### src/rtl/qenc_pkg.sv
// Shared definitions for the quadrature encoder array: decode modes,
// the forward AB sequence and the per-transition step decoder.
package qenc_pkg;

  localparam logic [1:0] QENC_X1 = 2'b00;
  localparam logic [1:0] QENC_X2 = 2'b01;
  localparam logic [1:0] QENC_X4 = 2'b10;

  // Forward rotation (A leads B), AB packed as {A, B}
  localparam logic [1:0] QENC_SEQ0 = 2'b00;
  localparam logic [1:0] QENC_SEQ1 = 2'b10;
  localparam logic [1:0] QENC_SEQ2 = 2'b11;
  localparam logic [1:0] QENC_SEQ3 = 2'b01;

  typedef struct packed {
    logic valid;    // transition produces a count
    logic dir;      // 1 = forward (+1), 0 = reverse (-1)
    logic illegal;  // both pins changed together
  } qenc_step_t;

  function automatic logic [1:0] qenc_fwd_next(input logic [1:0] ab);
    logic [1:0] nxt;
    case (ab)
      QENC_SEQ0: nxt = QENC_SEQ1;
      QENC_SEQ1: nxt = QENC_SEQ2;
      QENC_SEQ2: nxt = QENC_SEQ3;
      default:   nxt = QENC_SEQ0;
    endcase
    return nxt;
  endfunction

  function automatic qenc_step_t qenc_decode(input logic [1:0] prev_ab,
                                             input logic [1:0] cur_ab,
                                             input logic [1:0] mode);
    qenc_step_t s;
    logic       a_chg;
    logic       b_chg;
    s     = '0;
    a_chg = prev_ab[1] ^ cur_ab[1];
    b_chg = prev_ab[0] ^ cur_ab[0];
    if (a_chg && b_chg) begin
      s.illegal = 1'b1;
    end else if (a_chg || b_chg) begin
      case (mode)
        QENC_X1: begin
          s.valid = a_chg & cur_ab[1];
          s.dir   = ~cur_ab[0];
        end
        QENC_X2: begin
          s.valid = a_chg;
          s.dir   = cur_ab[1] ^ cur_ab[0];
        end
        default: begin
          s.valid = 1'b1;
          s.dir   = (cur_ab == qenc_fwd_next(prev_ab));
        end
      endcase
    end
    return s;
  endfunction

endpackage

### src/rtl/qenc_array_channel.sv
// One encoder channel: pin synchronisers, glitch filter, priming, decode,
// wrapping position counter, saturating velocity accumulator and sticky error.
module qenc_channel
  import qenc_pkg::*;
#(
  parameter int POS_W       = 32,
  parameter int VEL_W       = 16,
  parameter int FILT_LEN    = 4,
  parameter int SYNC_STAGES = 2
) (
  input  logic             clk_i,
  input  logic             rst_i,
  input  logic             enc_a_i,
  input  logic             enc_b_i,
  input  logic [1:0]       mode_i,
  input  logic             invert_i,
  input  logic             clear_pos_i,
  input  logic             err_clr_i,
  input  logic             sample_i,
  output logic [POS_W-1:0] position_o,
  output logic [VEL_W-1:0] velocity_o,
  output logic             err_o
);

  localparam int CNT_W = $clog2(FILT_LEN + 1);
  localparam int PRM_W = $clog2(SYNC_STAGES + 1);
  localparam logic [VEL_W-1:0] VEL_MAX = {1'b0, {(VEL_W-1){1'b1}}};
  localparam logic [VEL_W-1:0] VEL_MIN = {1'b1, {(VEL_W-2){1'b0}}, 1'b1};

  logic [SYNC_STAGES-1:0] sync_a_q;
  logic [SYNC_STAGES-1:0] sync_b_q;
  logic [1:0]             sync_ab;
  logic [1:0]             filt_q;
  logic [CNT_W-1:0]       fcnt_q [2];
  logic [PRM_W-1:0]       prime_cnt_q;
  logic                   primed_q;
  logic [1:0]             prev_ab_q;
  qenc_step_t             dec;
  logic                   step_up;
  logic                   step_dn;
  logic [POS_W-1:0]       pos_q, pos_d;
  logic [VEL_W-1:0]       acc_q, acc_d, acc_step;
  logic [VEL_W-1:0]       vel_q, vel_d;
  logic                   err_q, err_d;

  assign sync_ab = {sync_a_q[SYNC_STAGES-1], sync_b_q[SYNC_STAGES-1]};

  // Shift each asynchronous pin through its synchroniser chain
  always_ff @(posedge clk_i or posedge rst_i) begin
    if (rst_i) begin
      sync_a_q <= '0;
      sync_b_q <= '0;
    end else begin
      sync_a_q <= SYNC_STAGES'({sync_a_q, enc_a_i});
      sync_b_q <= SYNC_STAGES'({sync_b_q, enc_b_i});
    end
  end

  // Priming waits until the synchronisers hold real pin values, so a
  // resting non-00 state is adopted as the baseline instead of a step
  always_ff @(posedge clk_i or posedge rst_i) begin
    if (rst_i) begin
      prime_cnt_q <= '0;
      primed_q    <= 1'b0;
    end else if (!primed_q) begin
      if (prime_cnt_q == PRM_W'(SYNC_STAGES)) primed_q <= 1'b1;
      else prime_cnt_q <= prime_cnt_q + PRM_W'(1);
    end
  end

  // Glitch filter: seeded directly while priming, then a bit only follows
  // the synchroniser after FILT_LEN consecutive differing cycles
  always_ff @(posedge clk_i or posedge rst_i) begin
    if (rst_i) begin
      filt_q <= '0;
      for (int k = 0; k < 2; k++) fcnt_q[k] <= '0;
    end else begin
      for (int k = 0; k < 2; k++) begin
        if (!primed_q) begin
          filt_q[k] <= sync_ab[k];
          fcnt_q[k] <= '0;
        end else if (sync_ab[k] == filt_q[k]) begin
          fcnt_q[k] <= '0;
        end else if (fcnt_q[k] == CNT_W'(FILT_LEN - 1)) begin
          filt_q[k] <= sync_ab[k];
          fcnt_q[k] <= '0;
        end else begin
          fcnt_q[k] <= fcnt_q[k] + CNT_W'(1);
        end
      end
    end
  end

  // Decode the filtered transition and apply the direction invert
  always_comb begin
    dec     = qenc_decode(prev_ab_q, filt_q, mode_i);
    step_up = primed_q & dec.valid & (dec.dir ^ invert_i);
    step_dn = primed_q & dec.valid & ~(dec.dir ^ invert_i);
  end

  // Next-state for position, velocity accumulator and error flag
  always_comb begin
    pos_d = pos_q;
    if (clear_pos_i)  pos_d = '0;
    else if (step_up) pos_d = pos_q + POS_W'(1);
    else if (step_dn) pos_d = pos_q - POS_W'(1);

    acc_step = acc_q;
    if (step_up && (acc_q != VEL_MAX))      acc_step = acc_q + VEL_W'(1);
    else if (step_dn && (acc_q != VEL_MIN)) acc_step = acc_q - VEL_W'(1);
    acc_d = sample_i ? '0 : acc_step;
    vel_d = sample_i ? acc_step : vel_q;

    err_d = err_q;
    if (primed_q && dec.illegal) err_d = 1'b1;
    else if (err_clr_i)          err_d = 1'b0;
  end

  // Channel state registers
  always_ff @(posedge clk_i or posedge rst_i) begin
    if (rst_i) begin
      prev_ab_q <= '0;
      pos_q     <= '0;
      acc_q     <= '0;
      vel_q     <= '0;
      err_q     <= 1'b0;
    end else begin
      prev_ab_q <= primed_q ? filt_q : sync_ab;
      pos_q     <= pos_d;
      acc_q     <= acc_d;
      vel_q     <= vel_d;
      err_q     <= err_d;
    end
  end

  assign position_o = pos_q;
  assign velocity_o = vel_q;
  assign err_o      = err_q;

endmodule

### src/rtl/qenc_array.sv
// N-channel quadrature encoder interface: shared velocity sample divider
// plus one qenc_channel per encoder.
module qenc_array
  import qenc_pkg::*;
#(
  parameter int N_CH        = 2,
  parameter int POS_W       = 32,
  parameter int VEL_W       = 16,
  parameter int FILT_LEN    = 4,
  parameter int SYNC_STAGES = 2,
  parameter int SAMPLE_DIV  = 100000
) (
  input  logic                  clk,
  input  logic                  CPU_RESET,
  input  logic [N_CH-1:0]       ENC_A,
  input  logic [N_CH-1:0]       ENC_B,
  input  logic [1:0]            mode,
  input  logic [N_CH-1:0]       invert,
  input  logic [N_CH-1:0]       clear_pos,
  input  logic [N_CH-1:0]       err_clr,
  output logic [N_CH*POS_W-1:0] position,
  output logic [N_CH*VEL_W-1:0] velocity,
  output logic                  vel_valid,
  output logic [N_CH-1:0]       err
);

  localparam int DIV_W = (SAMPLE_DIV > 1) ? $clog2(SAMPLE_DIV) : 1;

  logic [DIV_W-1:0] div_q, div_d;
  logic             sample_tc;
  logic             vel_valid_q;

  assign sample_tc = (div_q == DIV_W'(SAMPLE_DIV - 1));

  // Sample divider wraps on its terminal count
  always_comb begin
    div_d = sample_tc ? '0 : div_q + DIV_W'(1);
  end

  // Divider state and the vel_valid pulse one cycle after the sample
  always_ff @(posedge clk or posedge CPU_RESET) begin
    if (CPU_RESET) begin
      div_q       <= '0;
      vel_valid_q <= 1'b0;
    end else begin
      div_q       <= div_d;
      vel_valid_q <= sample_tc;
    end
  end

  assign vel_valid = vel_valid_q;

  for (genvar i = 0; i < N_CH; i++) begin : g_ch
    qenc_channel #(
      .POS_W      (POS_W),
      .VEL_W      (VEL_W),
      .FILT_LEN   (FILT_LEN),
      .SYNC_STAGES(SYNC_STAGES)
    ) u_ch (
      .clk_i      (clk),
      .rst_i      (CPU_RESET),
      .enc_a_i    (ENC_A[i]),
      .enc_b_i    (ENC_B[i]),
      .mode_i     (mode),
      .invert_i   (invert[i]),
      .clear_pos_i(clear_pos[i]),
      .err_clr_i  (err_clr[i]),
      .sample_i   (sample_tc),
      .position_o (position[i*POS_W +: POS_W]),
      .velocity_o (velocity[i*VEL_W +: VEL_W]),
      .err_o      (err[i])
    );
  end

endmodule

### config.mk
export PLATFORM = asap7
export DESIGN_NAME = qenc_array
export DESIGN_NICKNAME = d
export VERILOG_FILES = /design/src/rtl/qenc_pkg.sv /design/src/rtl/qenc_array_channel.sv /design/src/rtl/qenc_array.sv
export SDC_FILE = /design/constraint.sdc
export NUM_CORES = 1
export LEC_CHECK = 0
export ABC_CLOCK_PERIOD_IN_PS = 1320
export BUFFER_PORTS_ARGS = -buffer_cell BUFx4_ASAP7_75t_R
export CORE_ASPECT_RATIO = 0.7
export CORE_MARGIN = 1
export CORE_UTILIZATION = 60
export CORNER = BC
export DETAILED_ROUTE_END_ITERATION = 8
export HOLD_SLACK_MARGIN = 10.0
export PLACE_DENSITY = 0.81
export SYNTH_ARGS = -nofsm -noshare
export SYNTH_HDL_FRONTEND = slang
export SYNTH_SLANG_ARGS = --single-unit
### constraint.sdc
# times in ps, capacitances in fF
create_clock -name clk -period 1320 [get_ports clk]
set_input_delay 264 -clock clk [delete_from_list [all_inputs] [get_ports clk]]
set_output_delay 264 -clock clk [all_outputs]
set_load 5 [all_outputs]
==> results.yml, run 1 <==
place:
  place_hpwl_um: 3130
  post-place-cells: 1836
  io_buffers: 112
  place_congestion: 0.616
yosys:
  synthesis.area_um2: 200
  yosysSeqAreaShare: 0.346
  synth_top_area_share: 0.346
  synth_area_leaders: "DFFASRHQNx1, XNOR2x2, AND2x2"
  synth_seq_cells: 182
  yosys_warnings: 1
  syn_inst: 1537
  async_flop_share: 1.00
  synth_area_per_cell_um2: 0.130
  yosysUniqueCellTypes: 49
  synthFlopType: "DFFASRHQNx1"
  yosysTopAreaCell: "DFFASRHQNx1"
floorplanning:
  core_area_um2: 329
  placementRows: 56
  dieWidth_um: 23.8
  die_h_um: 17.3
  pin_count: 113
  initial_core_util: 0.607
  die_area_um2: 411
finish:
  antennaDiodeCount: 0
  finalNetCount: 1759
  area_growth_pct: 11.2
  register_area_um2: 69.0
  layout_common_cells: "INVx1, DFFASRHQNx1, TIEHIx1"
  drive_gt1_frac: 0.312
  fillers: 1694
  multi_input_area_um2: 113
  layoutNonFillerInstCount: 1868
  final_common_cell: "INVx1"
  utilization: 0.675
clock_network:
  cts_buffers: 17
  clk_path_buf_depth: 2
  cts_hold_buffers: 0
  cts_root_buf: "BUFx8"
  postCtsSetupBuffers: 0
  cts_sinks: 182
  ctsResizeCount: 0
  cts_tree: "built"
  insertion_delay_ps: 63
  cts.clk_slew.worst_paths_ps: 13
  htreeDepth: 4
drt:
  wl_m2_um: 1640
  post-route-drc-count: 0
  routed_wl_um: 4370
  first_iter_violations: 447
  routed-wl-m3_um: 1970
  wl_per_cell_um: 2.34
  vias_per_cell: 8.25
  m4_length_um: 674
  ant_nets: 0
  dr_total_vias: 15400
  dr.pass1.iters: 4
sta:
  tightest_slew_ps: 234
  setup_viol: 0
  hold_ws_ps: 33.0
  period_share: 0.533
  clock_skew_ps: 7.54
  slew_viol_final: 0
  maxSlewHeadroom: 0.269
  fin_crit_ps: 704
  rsz0062_at_grt: "no"
  setup_tns_ps: 0
  hold_viol: 0
  max_freq_mhz: 1420
critical_path:
  critPathMaxFanout: 70
  start_kind: "input port"
  worstPathArrival_ps: 747
  crit_type: "input port to register"
  worstPathRequired_ps: 1363
  end_kind: "register"
power:
  peakVddDrop_uv: 6420
  p_per_area_nw_per_um2: 8600
  finalPower_w: 0.00191
  p_leak_nw: 127
grt:
  grt_max_degree: 115
  grt-ovfl-total: 0
  grt_usage: 0.126
  grt_pass1_vias: 13300
  grt_pass1_wl_um: 6830
flow_run:
  maxCapViolations: 0
outcome:
  outcome: "completed"
worst_hold_path:
  min_path_type: "register to register"
## critical path, stage by stage
cell      delay (ps)
BUFx4             19
AND3x1            21
OA211x2           56
AND3x4            60
INVx2             27
BUFx3             51
NAND2x1           46
AOI221x1          38
OR3x1             28
AO21x1            16
XNOR2x2           21
AND2x2            14
## power breakdown
group          internal, W  leakage, nW  switching (W)  total [W]
Sequential        0.000231         19.5      0.0000989   0.000330
Clock             0.000137         7.02      0.0000981   0.000236
Combinational     0.000660          101       0.000683    0.00134
## final timing paths
check                                          start                          end  slack [ps]  depth (start not counted)
min reg2reg                 g_ch[0].u_ch.sync_b_q[0]     g_ch[0].u_ch.sync_b_q[1]          33                          1
max                                          mode[0]  g_ch[0].u_ch.position_o[18]         616                         12
max reg2reg                g_ch[0].u_ch.prev_ab_q[1]  g_ch[0].u_ch.position_o[18]         752                         12
min in group asynchronous                  CPU_RESET     g_ch[0].u_ch.sync_b_q[0]         238                          2
max in group asynchronous                  CPU_RESET        g_ch[0].u_ch.acc_q[7]         939                          3
min                         g_ch[0].u_ch.sync_b_q[0]     g_ch[0].u_ch.sync_b_q[1]          33                          1
## routing by layer
layer | GRT usage | up-vias | part of all wire
M1 | - | 5559 | -
M2 | 0.333 | 8409 | 0.38
M4 | 0.0458 | 126 | 0.15
M6 | 0 | 0 | 0.00069
M5 | 0.0223 | 6 | 0.018
M7 | 0 | - | 0
M3 | 0.225 | 1316 | 0.45
## through the flow
| step | setup WS [ps] | cell area (um^2) |
|---|---|---|
| after floorplan | 616 | 208 |
| after global placement | 588 | 214 |
| after detailed placement | 576 | 214 |
| after CTS | 635 | 222 |
| after global routing | 618 | 222 |
| final | 616 | 222 |
## registers in the layout, summed over array words and instances, names as in the netlist
name                   count
g_ch.u_ch.primed_q         2
g_ch.u_ch.position_o      64
div_q                     17
g_ch.u_ch.sync_b_q         4
g_ch.u_ch.filt_q           4
g_ch.u_ch.err_o            2
g_ch.u_ch.fcnt_q          12
vel_valid                  1
g_ch.u_ch.sync_a_q         4
g_ch.u_ch.prev_ab_q        4
g_ch.u_ch.prime_cnt_q      4
g_ch.u_ch.velocity_o      32
g_ch.u_ch.acc_q           32
## cells by family after synthesis
| kind of cell | share of synthesized area |
|---|---|
| AND/OR/NAND/NOR | 0.283 |
| AO/OA/AOI/OAI | 0.201 |
| buffers and inverters | 0.0876 |
| flip-flops | 0.346 |
| XOR/XNOR | 0.0800 |
| adder cells (fa/ha/maj) | 0.00204 |
| other | 0.000219 |
## final cells by class
type                            instances  area share
Clock buffer                           21      0.0271
Clock inverter                         11     0.00939
Inverter                              195      0.0390
Multi-Input combinational cell       1048       0.509
Sequential cell                       182       0.311
Tap cell                              112      0.0147
Tie cell                              182      0.0359
Timing Repair Buffer                  117      0.0537
## synthesized netlist by cell type, types with 56 or more instances
cell,instances
AO21x1,78
BUFx2,88
NOR2x1,56
NAND2x1,66
INVx1,190
AND2x2,112
DFFASRHQNx1,182
AND4x1,66
AND3x1,99
OA21x2,91
XNOR2x2,74
OR3x1,57
No activity file was read; power rests on OpenSTA's default activity.
==> run 2, diff against run 1 <==
Settings changed: ABC_CLOCK_PERIOD_IN_PS 1320 to 710.
Clock period 1320 ps to 710 ps, I/O delays scaled along.
==> results.yml, run 2 (same netlist as run 1, synthesis figures left out) <==
drt:
  routed_wl_um: 4390
  wl_per_cell_um: 2.34
  routed-wl-m3_um: 1980
  m4_length_um: 694
  dr.pass1.iters: 6
  post-route-drc-count: 0
  dr_total_vias: 15400
  vias_per_cell: 8.23
  wl_m2_um: 1630
  ant_nets: 0
  first_iter_violations: 542
clock_network:
  ctsResizeCount: 0
  clk_path_buf_depth: 2
  cts_root_buf: "BUFx8"
  htreeDepth: 4
  cts_sinks: 182
  cts.clk_slew.worst_paths_ps: 13
  cts_hold_buffers: 0
  cts_buffers: 17
  insertion_delay_ps: 64
  postCtsSetupBuffers: 0
  cts_tree: "built"
worst_hold_path:
  min_path_type: "register to register"
place:
  place_congestion: 0.615
  io_buffers: 112
  post-place-ws_ps: 125
  place_hpwl_um: 3160
critical_path:
  worstReg2RegStart: "g_ch[0].u_ch.filt_q[0]"
  start_kind: "input port"
  critPathBufInv: 4
  startpoint: "mode[1]"
  slowest_stage: "AND3x4"
  cp_top_family: "simple AND/OR/NAND/NOR gates"
  reg2regPathDepth: 13
  critical_path_depth: 14
  cp-endpoint: "g_ch[0].u_ch.position_o[18]"
  reg2reg_to: "g_ch[0].u_ch.position_o[18]"
  worstPathRequired_ps: 752
  critPathMaxFanout: 73
  worstPathArrival_ps: 595
  crit_type: "input port to register"
  end_kind: "register"
  crit_chain: "BUFx4, INVx4, AND4x1, OR5x1, AND4x2, AND3x4, INVx2, BUFx3, NAND2x1, AOI221x1, OR3x1, AO21x1, XNOR2x2, AND2x2"
  slowest_delay_ps: 50
  r2r_slack_ps: 190
sta:
  setup_tns_ps: 0
  tightest_slew_ps: 289
  hold_viol: 0
  setup_viol: 0
  clock_skew_ps: 8.86
  maxSlewHeadroom: 0.0955
  slew_viol_final: 0
  rsz0062_at_grt: "no"
  fin_crit_ps: 554
  worst_slack_ps: 156
  period_share: 0.780
  max_freq_mhz: 1810
outcome:
  outcome: "completed"
finish:
  drive_gt1_frac: 0.313
  layout_common_cells: "INVx1, DFFASRHQNx1, TIEHIx1"
  finalNetCount: 1763
  antennaDiodeCount: 0
  area_growth_pct: 11.3
  final_common_cell: "INVx1"
  largest_reg_flops: 64
floorplanning:
  placementRows: 56
  die_area_um2: 411
  initial_core_util: 0.607
  die_h_um: 17.3
  pin_count: 113
  dieWidth_um: 23.8
  core_area_um2: 329
grt:
  grt_usage: 0.128
  grt_pass1_wl_um: 6890
  grt-ovfl-total: 0
  grt_pass1_vias: 13500
  grt_max_degree: 78
power:
  p_leak_nw: 127
  peakVddDrop_uv: 8430
  p_per_area_nw_per_um2: 15900
flow_run:
  maxCapViolations: 0
run 2: area by class of cell:
type / count / area (um^2)
timing repair buffer: 121 / 12.3
fill: 1696 / 107
inverter: 195 / 8.66
clock buffer: 18 / 5.54
tap: 112 / 3.27
multi-input combinational: 1048 / 113
tie: 182 / 7.96
clock inverter: 13 / 2.42
sequential: 182 / 69.0
run 2: power by group:
part | internal, W | switching (W) | leakage (nW)
clock network | 0.000239 | 0.000184 | 6.69
logic | 0.00122 | 0.00128 | 101
registers | 0.000430 | 0.000182 | 19.5
total | 0.00189 | 0.00165 | 127
run 2: through the flow:
stage                     cells  hold slack [ps]  area (um^2)  total power [W]   util
after floorplan            1718             30.8          208          0.00287      -
after global placement     1840             31.0          214          0.00305  0.651
after detailed placement   1840             31.1          214          0.00308  0.651
after CTS                  1871             31.2          222          0.00350  0.675
after global routing       1871             31.3          222          0.00364  0.675
final                      1871             31.2          222          0.00354  0.675
run 2: routing by layer:
metal,share of wire,GRT usage
M2,0.37,0.333
M6,0,0
M5,0.019,0.0224
M4,0.16,0.0469
M7,0,0
M3,0.45,0.231
run 2: worst min path at each step:
stage | start | endpoint | cells past startpoint
finish | g_ch[0].u_ch.sync_a_q[0] | g_ch[0].u_ch.sync_a_q[1] | 1
global route | g_ch[1].u_ch.sync_b_q[0] | g_ch[1].u_ch.sync_b_q[1] | 1
CTS | g_ch[1].u_ch.sync_b_q[0] | g_ch[1].u_ch.sync_b_q[1] | 1
detailed placement | g_ch[1].u_ch.sync_b_q[0] | g_ch[1].u_ch.sync_b_q[1] | 1
global placement | g_ch[1].u_ch.sync_b_q[0] | g_ch[1].u_ch.sync_b_q[1] | 1
floorplan | g_ch[0].u_ch.sync_a_q[0] | g_ch[0].u_ch.sync_a_q[1] | 1
==> run 3, diff against run 2 <==
Settings changed: ABC_CLOCK_PERIOD_IN_PS 710 to 520.
Clock period 710 ps to 520 ps, I/O delays scaled along.
==> results.yml, run 3 (same netlist as run 1, synthesis figures left out) <==
power:
  switchingPower_w: 0.00226
  p_per_area_nw_per_um2: 21900
  switching_share: 0.463
  comb_power_share: 0.707
  internal_power_w: 0.00261
  clkPwrFrac: 0.121
  seqPwrFrac: 0.172
  p_leak_nw: 128
  peakVddDrop_uv: 12800
place:
  place_congestion: 0.627
  post-place-ws_ps: 44.0
  place_hpwl_um: 3160
  io_buffers: 112
  post-place-cells: 1845
finish:
  area_growth_pct: 11.5
  antennaDiodeCount: 0
  drive_gt1_frac: 0.316
  finalNetCount: 1768
  fillers: 1684
  layout_common_cells: "INVx1, DFFASRHQNx1, TIEHIx1"
  largest_reg_flops: 64
  layoutNonFillerInstCount: 1877
  utilization: 0.677
  final_common_cell: "INVx1"
worst_hold_path:
  hold_start: "g_ch[0].u_ch.sync_b_q[0]"
  min_path_cells: 1
  min_path_type: "register to register"
  hold_path_end: "g_ch[0].u_ch.sync_b_q[1]"
sta:
  setup_viol: 0
  hold_viol: 0
  fin_crit_ps: 445
  rsz0062_at_grt: "no"
  maxSlewHeadroom: 0.393
  setup_tns_ps: 0
  slew_viol_final: 0
  clock_skew_ps: 7.42
  period_share: 0.856
  worst_slack_ps: 75.1
  tightest_slew_ps: 194
  max_freq_mhz: 2250
floorplanning:
  placementRows: 56
  die_area_um2: 411
  initial_core_util: 0.607
  die_h_um: 17.3
  dieWidth_um: 23.8
  core_area_um2: 329
  pin_count: 113
grt:
  grt_usage: 0.128
  grt-ovfl-total: 0
  grt_pass1_vias: 13500
  grt_pass1_wl_um: 6930
  grt_max_degree: 80
drt:
  wl_m2_um: 1660
  routed-wl-m3_um: 2010
  m4_length_um: 654
  vias_per_cell: 8.23
  post-route-drc-count: 0
  dr_total_vias: 15500
  wl_per_cell_um: 2.35
  first_iter_violations: 385
  ant_nets: 0
  routed_wl_um: 4410
  dr.pass1.iters: 4
clock_network:
  ctsResizeCount: 0
  cts_hold_buffers: 0
  insertion_delay_ps: 62
  cts_sinks: 182
  htreeDepth: 4
  cts_tree: "built"
  cts.clk_slew.worst_paths_ps: 11
  postCtsSetupBuffers: 0
  clk_path_buf_depth: 2
  cts_buffers: 17
  cts_root_buf: "BUFx8"
critical_path:
  critPathMaxFanout: 68
  reg2reg_to: "g_ch[1].u_ch.position_o[30]"
  crit_type: "register to register"
  r2r_slack_ps: 75
  worstPathArrival_ps: 490
  worstReg2RegStart: "g_ch[1].u_ch.filt_q[0]"
  end_kind: "register"
  reg2regPathDepth: 13
  worstPathRequired_ps: 565
  start_kind: "register"
outcome:
  outcome: "completed"
flow_run:
  maxCapViolations: 0
==> run 3: cell types whose count changed in the layout (fill, tap and decap cells not counted), sizes merged <==
cell	before	now
CKINVDC	5	3
BUF	139	146
INV	203	204
==> run 3: worst max path at each step <==
| stage | from | endpoint | slack [ps] | cells past startpoint |
|---|---|---|---|---|
| final | g_ch[1].u_ch.filt_q[0] | g_ch[1].u_ch.position_o[30] | 75 | 13 |
| after global placement | mode[1] | g_ch[1].u_ch.position_o[26] | 49 | 17 |
| after floorplan | mode[1] | g_ch[0].u_ch.position_o[20] | 0.8 | 20 |
| after detailed placement | mode[1] | g_ch[1].u_ch.position_o[18] | 44 | 17 |
| after CTS | g_ch[1].u_ch.filt_q[0] | g_ch[1].u_ch.position_o[18] | 85 | 16 |
| after global routing | g_ch[1].u_ch.filt_q[0] | g_ch[1].u_ch.position_o[26] | 68 | 16 |
==> run 3: routing by layer <==
layer  vias to the layer above  track usage  share of wire
M7                           -            0              0
M1                        5577            -              -
M4                         116       0.0404           0.15
M2                        8496        0.338           0.38
M3                        1262        0.235           0.46
M6                           0            0              0
M5                           2       0.0202          0.018
==> run 3: power by group through the flow <==
stage | Sequential [W] | Clock (W) | Combinational, W
6_report | 0.000836 | 0.000590 | 0.00344
5_1_grt | 0.000847 | 0.000608 | 0.00355
4_1_cts | 0.000831 | 0.000593 | 0.00340
3_5_place_dp | 0.000838 | 0 | 0.00339
3_3_place_gp | 0.000835 | 0 | 0.00335
2_1_floorplan | 0.000708 | 0 | 0.00323
==> run 3: worst max-delay path: stages (launching register included) <==
cell         delay [ps]
DFFASRHQNx1          66
XOR2x1               33
OAI21x1              18
AOI221x1             23
AND2x2               30
AO21x2               21
INVx2                 9
BUFx3                46
OR5x1                43
AOI221x1             23
OA211x2              36
AO21x1               20
XNOR2x1               9
AO22x1               17
==> run 3: cell type report <==
| type | instances | area, um^2 | area share |
|---|---|---|---|
| Sequential cell | 182 | 69.0 | 0.310 |
| Timing Repair Buffer | 126 | 12.9 | 0.0579 |
| Tie cell | 182 | 7.96 | 0.0358 |
| Clock inverter | 12 | 1.90 | 0.00851 |
| Multi-Input combinational cell | 1048 | 113 | 0.508 |
| Tap cell | 112 | 3.27 | 0.0147 |
| Inverter | 195 | 8.66 | 0.0389 |
| Clock buffer | 20 | 5.85 | 0.0263 |
==> run 3: metrics by stage <==
step / power (W) / cell area (um^2) / hold slack (ps)
3_3_place_gp: 0.00419 / 215 / 31.1
4_1_cts: 0.00483 / 223 / 31.4
3_5_place_dp: 0.00423 / 215 / 31.3
2_1_floorplan: 0.00394 / 208 / 30.8
5_1_grt: 0.00500 / 223 / 32.2
6_report: 0.00487 / 223 / 31.3
